--- config.mk ---
export PLATFORM = asap7
export DESIGN_NAME = madd_tile_sched
export DESIGN_NICKNAME = d
export VERILOG_FILES = /design/src/rtl/madd_tile_sched.sv
export SDC_FILE = /design/constraint.sdc
export NUM_CORES = 2
export LEC_CHECK = 0
export BUFFER_PORTS_ARGS = -buffer_cell BUFx4_ASAP7_75t_R
export CAP_MARGIN = 20
export CORE_AREA = 1 1 53.1 53.3
export CORNER = BC
export DETAILED_ROUTE_END_ITERATION = 6
export DIE_AREA = 0 0 54.1 54.3
export PLACE_DENSITY = 0.66
export SLEW_MARGIN = 20
export SYNTH_ARGS = -nofsm -noshare
export SYNTH_HDL_FRONTEND = slang
export SYNTH_SLANG_ARGS = --single-unit
--- constraint.sdc ---
# times in ps, capacitances in fF
create_clock -name clk -period 270 [get_ports clk]
set_input_delay 27 -clock clk [delete_from_list [all_inputs] [get_ports clk]]
set_output_delay 27 -clock clk [all_outputs]
set_load 5 [all_outputs]
--- src/rtl/madd_tile_sched.sv ---
// Tile-serial matrix adder. LANES-wide operand tiles stream from two SRAMs through one adder
// row into a 2-entry result FIFO, which drains to the result port under valid/ready.
module madd_tile_sched #(
  parameter int unsigned ROWS         = 128,
  parameter int unsigned DIMENTION    = 768,
  parameter int unsigned WIDTH_ADDEND = 8,
  parameter int unsigned LANES        = 64,
  parameter int unsigned SAT          = 0,
  localparam int unsigned BEATS       = ROWS * DIMENTION / LANES,
  localparam int unsigned ADDR_W      = (BEATS > 1) ? $clog2(BEATS) : 1,
  localparam int unsigned DW          = LANES * WIDTH_ADDEND
) (
  input  logic              clk,
  input  logic              rst_n,
  input  logic              start,
  input  logic              clear,
  output logic              busy,
  output logic              done,
  output logic              rd_en,
  output logic [ADDR_W-1:0] rd_addr,
  input  logic [DW-1:0]     rd_data1,
  input  logic [DW-1:0]     rd_data2,
  output logic              wr_valid,
  input  logic              wr_ready,
  output logic [ADDR_W-1:0] wr_addr,
  output logic [DW-1:0]     wr_data
);
  localparam int unsigned W = WIDTH_ADDEND;
  localparam logic [ADDR_W-1:0] LastAddr = ADDR_W'(BEATS - 1);

  typedef enum logic [1:0] {StIdle, StRun, StDrain, StDone} state_e;

  state_e            state_q, state_d;
  logic [ADDR_W-1:0] rd_cnt_q, rd_cnt_d;
  logic              infl_q, infl_d;
  logic [ADDR_W-1:0] infl_addr_q, infl_addr_d;
  logic [DW-1:0]     fifo_data_q [2];
  logic [DW-1:0]     fifo_data_d [2];
  logic [ADDR_W-1:0] fifo_addr_q [2];
  logic [ADDR_W-1:0] fifo_addr_d [2];
  logic              wptr_q, wptr_d, rptr_q, rptr_d;
  logic [1:0]        cnt_q, cnt_d;

  logic              push, pop, credit_ok, drain_empty;
  logic [2:0]        occupancy;
  logic [W:0]        lane_sum;
  logic [DW-1:0]     sum_tile;

  assign wr_valid = (cnt_q != 2'd0);
  assign wr_data  = fifo_data_q[rptr_q];
  assign wr_addr  = fifo_addr_q[rptr_q];
  assign rd_addr  = rd_cnt_q;
  assign busy     = (state_q == StRun) || (state_q == StDrain);
  assign done     = (state_q == StDone);
  assign pop      = wr_valid && wr_ready;
  assign push     = infl_q;

  // A slot freed by this cycle's pop counts as available, giving one beat per cycle.
  assign occupancy = {1'b0, cnt_q} + {2'b00, infl_q} - {2'b00, pop};
  assign credit_ok = (occupancy < 3'd2);
  assign rd_en     = (state_q == StRun) && credit_ok;

  // Empty after this cycle's pop with nothing left to land.
  assign drain_empty = !infl_q && ((cnt_q == 2'd0) || ((cnt_q == 2'd1) && pop));

  always_comb begin
    sum_tile = '0;
    lane_sum = '0;
    for (int k = 0; k < LANES; k++) begin
      lane_sum = {rd_data1[k*W+W-1], rd_data1[k*W +: W]} +
                 {rd_data2[k*W+W-1], rd_data2[k*W +: W]};
      if ((SAT != 0) && (lane_sum[W] != lane_sum[W-1])) begin
        sum_tile[k*W +: W] = lane_sum[W] ? {1'b1, {(W-1){1'b0}}} : {1'b0, {(W-1){1'b1}}};
      end else begin
        sum_tile[k*W +: W] = lane_sum[W-1:0];
      end
    end
  end

  always_comb begin
    state_d     = state_q;
    rd_cnt_d    = rd_cnt_q;
    infl_d      = rd_en;
    infl_addr_d = rd_en ? rd_cnt_q : infl_addr_q;
    unique case (state_q)
      StIdle: begin
        if (start) begin
          state_d  = StRun;
          rd_cnt_d = '0;
        end
      end
      StRun: begin
        if (rd_en) begin
          rd_cnt_d = rd_cnt_q + 1'b1;
          if (rd_cnt_q == LastAddr) state_d = StDrain;
        end
      end
      StDrain: begin
        if (drain_empty) state_d = StDone;
      end
      StDone: state_d = StIdle;
      default: state_d = StIdle;
    endcase
    if (clear) begin
      state_d  = StIdle;
      rd_cnt_d = '0;
      infl_d   = 1'b0;
    end
  end

  always_comb begin
    fifo_data_d = fifo_data_q;
    fifo_addr_d = fifo_addr_q;
    wptr_d      = wptr_q;
    rptr_d      = rptr_q;
    if (push) begin
      fifo_data_d[wptr_q] = sum_tile;
      fifo_addr_d[wptr_q] = infl_addr_q;
      wptr_d              = ~wptr_q;
    end
    if (pop) rptr_d = ~rptr_q;
    cnt_d = cnt_q + {1'b0, push} - {1'b0, pop};
    if (clear) begin
      cnt_d  = 2'd0;
      wptr_d = 1'b0;
      rptr_d = 1'b0;
    end
  end

  always_ff @(posedge clk or negedge rst_n) begin
    if (!rst_n) begin
      state_q     <= StIdle;
      rd_cnt_q    <= '0;
      infl_q      <= 1'b0;
      infl_addr_q <= '0;
      fifo_data_q <= '{default: '0};
      fifo_addr_q <= '{default: '0};
      wptr_q      <= 1'b0;
      rptr_q      <= 1'b0;
      cnt_q       <= 2'd0;
    end else begin
      state_q     <= state_d;
      rd_cnt_q    <= rd_cnt_d;
      infl_q      <= infl_d;
      infl_addr_q <= infl_addr_d;
      fifo_data_q <= fifo_data_d;
      fifo_addr_q <= fifo_addr_d;
      wptr_q      <= wptr_d;
      rptr_q      <= rptr_d;
      cnt_q       <= cnt_d;
    end
  end

endmodule
======== Yosys cells after proc, flatten, opt, wreduce, memory -nomap -nowiden ========
Index checks and enable logic that the tools add are counted.
operators by class
  magnitude comparators ................... 4
  equality and inequality tests ........... 9
  bitwise operators ....................... 4
  reduce and logical (&&, ||, !) cells .... 16
  mux-type cells .......................... 28
  add/sub/neg operators ................... 69
operator list
  operator                 count
  $mux W512                4
  $bwmux W1024             1
  $add A8 B8 Y8            64
  $demux W512 S1           1
  $mux W11                 7
  $bwmux W22               1
  $pmux W11 S2             1
  $mux W2                  6
  $add A11 B1 Y11 const B  1
  $demux W11 S1            1
  $eq A11 B11 Y1 const B   1
  $ne A3 B3 Y1 const B     3
  $pmux W2 S4              1
  $reduce_bool A2 Y1       3
  $logic_and A1 B1 Y1      5
  $mux W1                  5
  $eq A2 B1 Y1 const B     2
  $eq A2 B2 Y1 const B     2
  $ge A2 B2 Y1 const B     2
  $logic_not A2 Y1         2
  $not A1 Y2               2
  $reduce_and A4 Y1        1
  $add A2 B1 Y3            1
  $lt A3 B2 Y1 const B     1
  10 further kinds         12
word-level totals
  word-level logic and storage cells ...... 141
  bits in registers ....................... 1075
  output and inout port bits .............. 538
  bits of input ports ..................... 1029

======== Logic depth before layout (Yosys ltp) ========
  depth in word-level cells ............... 8
  depth in mapped cells ................... 9
  mapped depth without buffers ............ 9

======== Worst setup path after synthesis ========
OpenSTA, ideal clock, no wires.
  path kind ............................... register -> register
  from .................................... reg rd_cnt_q[0] (netlist: rd_addr[0])
  to ...................................... reg state_q[1]
  arrival ................................. 182.8 ps
  setup slack ............................. 72.5 ps
  clock period less this slack ............ 197.5 ps
  path buffers ............................ 0
  required time ........................... 255.3 ps
  setup time .............................. 14.7 ps
  stages on the path, launching flop included .. 6
  cell sequence ........................... DFFASRHQNx1 -> OR3x2 -> OR5x1 -> OR4x1 -> OA21x2 -> NOR2x2
on the way
  longest elaborated chain between the ends .. 3
RTL lines
  element                      RTL line  text
  start: declaration           34        logic [ADDR_W-1:0] rd_cnt_q, rd_cnt_d;
  start signal: assignment     143       rd_cnt_q <= rd_cnt_d;
  $eq A11 B11 Y1               95        if (rd_cnt_q == LastAddr) state_d = StDrain;
  $ne A3 B2 Y1 (no line)       -
  $reduce_and A4 Y1 (no line)  -
  end signal: assignment       132       state_q <= StIdle;
  end signal: assignment       142       state_q <= state_d;
  end: declaration             33        state_e state_q, state_d;
No other way between the ends.
A chain may end at the register's enable or synchronous reset.

======== Worst setup path in the final report ========
  from .................................... reg rptr_q
  to ...................................... out wr_data[428]
on the way
  longest elaborated chain between the ends .. 4
RTL lines
  element                                        RTL line  text
  start: declaration                             41        logic wptr_q, wptr_d, rptr_q, rptr_d;
  start signal: assignment                       149       rptr_q <= rptr_d;
  $not A1 Y2 (not written as such)               50        assign wr_data = fifo_data_q[rptr_q];
  $mux W512 (not written as such) (3 in series)  50
  end: declaration                               26        output logic [DW-1:0] wr_data
No other way between the ends. The select of a mux whose other input is x is not followed.

==> impl_results.md <==
- Worst hold start: rd_data1[1]
- Residual DRC count: 0
- Dpl ws: about 11 ps
- Slew Viols, Final: 0
- DRT iter0 DRCs: just under 2000
- Crit Path Max Fanout: 36
- Final worst path period share: 116.6%
- CTS tree: built
- Drt via density: approximately 7.4
- Clock Skew: approximately 8.7 ps
- # diodes: 0
- Setup ws final: -44.76 ps
- Routed WL per cell: approximately 2.8 µm
- Synth top area share: a little under two fifths
- Sw power: roughly 10 mW
- R2r startpoint: wptr_q$_DFFE_PN0P_
- Area grow syn2layout: 45.40%
- FMAX: between 3000 and 4000 MHz
- Clk sinks: around 1100
- MaxCap Viol Count: 0
- Slew @ Worst Pin: 178.5 ps
- Cell Area, Placed: 0.001320 mm²
- PortBufs: 1566
- Register area share after synthesis: about 37%
- Failing checks: negative setup slack
- Dpl hpwl: roughly 28000 µm
- Core Region: roughly 0.0027 mm²
- DRT Pass-1 Iters: 7
- Total track usage: around 15%
- Reg power frac: about 32%
- Final wirelength: roughly 39000 µm
- Starting Density: 40.48%
- Status: finished with violations
- Most frequent cell after synthesis: NAND2x1
- Final Net Count: 14270
- Pint: between 15 and 20 mW
- Worst Hold Class: primary input to register
- RSZ-0062 raised after global routing: yes
- CTS Buf Count: between 50 and 60
- Most frequent cells after synthesis: 1085 x NAND2x1, 1075 x DFFASRHQNx1, 1047 x OA21x2, 653 x INVx1, 560 x XNOR2x2
- Worst setup SP type: register
- Reg clk slew, reported paths: between 15 and 20 ps
- Placer congestion estimate: 0.6193
- Root buffer cell: BUFx16f
- Cell count after synthesis: between 7000 and 8000
- Switching part of the total: about a third
- H-tree Lvls: 2
- Critical path arrival: about 290 ps
- Worst setup path startpoint: rptr_q$_DFFE_PN0P_
- Final hold slack: roughly 2.9 ps
- I/O pins: 1567
- Synth Warn #: 1
- Area leader, netlist: DFFASRHQNx1
- Clock Tree Buf Depth: 3
- Yosys cell types: 36
- Peak supply drop: around 12 mV
- Mapped Area: ~0.0011 mm²
- Share of cells above drive strength 1: just under 60%
- M3 wire length: between 15000 and 20000 µm
- Clock share of power: roughly a fifth
- Pleak: a little over 1000 nW
- Synth top area cells: DFFASRHQNx1 37%, OA21x2 9.7%, NAND2x1 8.6%
- Crit. End Element: output pin
- Clock Latency Late Sink: between 80 and 90 ps
- Final min period: about 310 ps
- M4 WL: 6333 µm
- Die ar.: 0.002938 mm²
- Comb power frac: slightly below 50%
- Die Wd: between 50 and 60 µm
- FF+latch count, synth: approximately 1100
- Global-route wire length before repair: around 54000 µm
- Vias: about 100k
- Relative slew slack: between 40% and 50%
- Final ANT Viol Nets: 0
- Die H: around 54 µm
- Design Area, Final: roughly 0.0016 mm²
- Syn avg cell area: roughly 0.14 µm²
- Vias in the first global route: a little under 90000
- Pin count of the biggest net entering global routing: 75
- Power Dens Cells: 18740 mW/mm²
- DRT M2 WL: between 10000 and 15000 µm
- Endpoints failing setup: 526
- Core Rows: a little under 200
- Final hold viol count: 0
- CP required: roughly 240 ps
- Crit path kind: register to output pin
- Async S/R FF share, synth: 100.0%
- Synth Flop Type: DFFASRHQNx1
- GRT Residual Overflow: 0
==> metal layers <==
metal | global-route usage [%] | vias to the layer above | part of all wire [%]
M7 | 0.02800 | - | 0.028
M6 | 0.006292 | 8 | 0.049
M5 | 5.476 | 26 | 5.8
M4 | 7.771 | 1368 | 16
M3 | 29.23 | 8285 | 47
M2 | 30.81 | 56340 | 30
M1 | - | 35730 | -
==> area by class of cell <==
class	instances	area (µm²)
clock buffers	81	29.09
clock inverters	28	3.441
fillers	12750	1116
inverters	654	28.68
multi-input cells	5514	640.1
flip-flops and latches	1075	407.5
well taps	581	16.94
tie cells	1075	47.02
repair buffers	4751	423.9
==> cells in the final DEF (no fill, tap or decap), types with 253 or more instances in the layout <==
cell type	Yosys	layout
AND2x2	457	456
AND3x1	311	311
AO21x1	285	285
AOI21x1	253	253
BUFx2	393	2844
BUFx4	0	1403
BUFx6f	0	260
DFFASRHQNx1	1075	1075
INVx1	653	653
NAND2x1	1085	942
OA21x2	1047	1047
TIEHIx1	1	1075
XNOR2x2	560	560
==> power groups by stage <==
stage / registers (mW) / logic (mW) / clock network (mW)
after global placement: 9.63 / 12.1 / 0
final: 9.62 / 14.6 / 5.66
after global routing: 9.69 / 15.1 / 5.85
after CTS: 9.55 / 13.8 / 5.68
after detailed placement: 9.65 / 12.2 / 0
after floorplan: 9.51 / 8.50 / 0
==> per-stage QoR <==
step	power, mW	cells	util [%]	setup TNS [ps]
after floorplan	18.01	8731	-	0
final	29.92	13760	58.86	-15610
after global routing	30.68	13760	58.86	-23508
after CTS	29.05	13030	56.17	-19368
after global placement	21.74	10720	48.65	0
after detailed placement	21.86	10720	48.65	0
==> registers in the layout, indices dropped and copies added (netlist names) <==
signal and flops:
cnt_q 2, rd_addr 11, wptr_q 1, infl_q 1, state_q 2, rptr_q 1
infl_addr_q 11, fifo_addr_q 22, fifo_data_q 1024
==> worst paths after layout <==
| check | endpoint | slack [ps] | depth (start not counted) |
|---|---|---|---|
| min in group asynchronous | fifo_data_q[971]$_DFFE_PN0P_ | 16 | 7 |
| max in group asynchronous | fifo_data_q[673]$_DFFE_PN0P_ | 119 | 10 |
| hold reg to reg | fifo_data_q[737]$_DFFE_PN0P_ | 40 | 1 |
| setup reg to reg | fifo_data_q[39]$_DFFE_PN0P_ | -6 | 7 |
| hold / removal | fifo_data_q[513]$_DFFE_PN0P_ | 3 | 5 |
| setup / recovery | wr_data[428] | -45 | 7 |
==> worst max-delay path, cell delays in order (launching register included) <==
cell	delay, ps
DFFASRHQNx1	49
BUFx6f	20
BUFx4f	22
BUFx12f	14
BUFx12f	17
NAND2x1	18
OA21x2	17
BUFx4	22
==> what timing repair did <==
action / CTS / global route
gates resized for setup: 251 / 440
hold buffers: 2172 / 666
endpoints found under the setup margin: 522 / 609
gates cloned: 16 / 35
endpoints found under the hold margin: 1165 / 500
setup buffers: 12 / 34
pin swaps: 27 / 101
==> cells by family (layout without fill, tap and decap cells) <==
logic type      Yosys count  in the layout  share of synthesized area [%]
compound gates         2210           2210                          24.22
xor+xnor                732            732                          10.69
fa+ha+maj               256            256                          3.796
buf+inv                1067           5514                          5.374
flops                  1075           1075                          37.11
other cells               1           1075                       0.003983
simple gates           2316           2316                          18.81
Power figures use the tool's default switching activity.
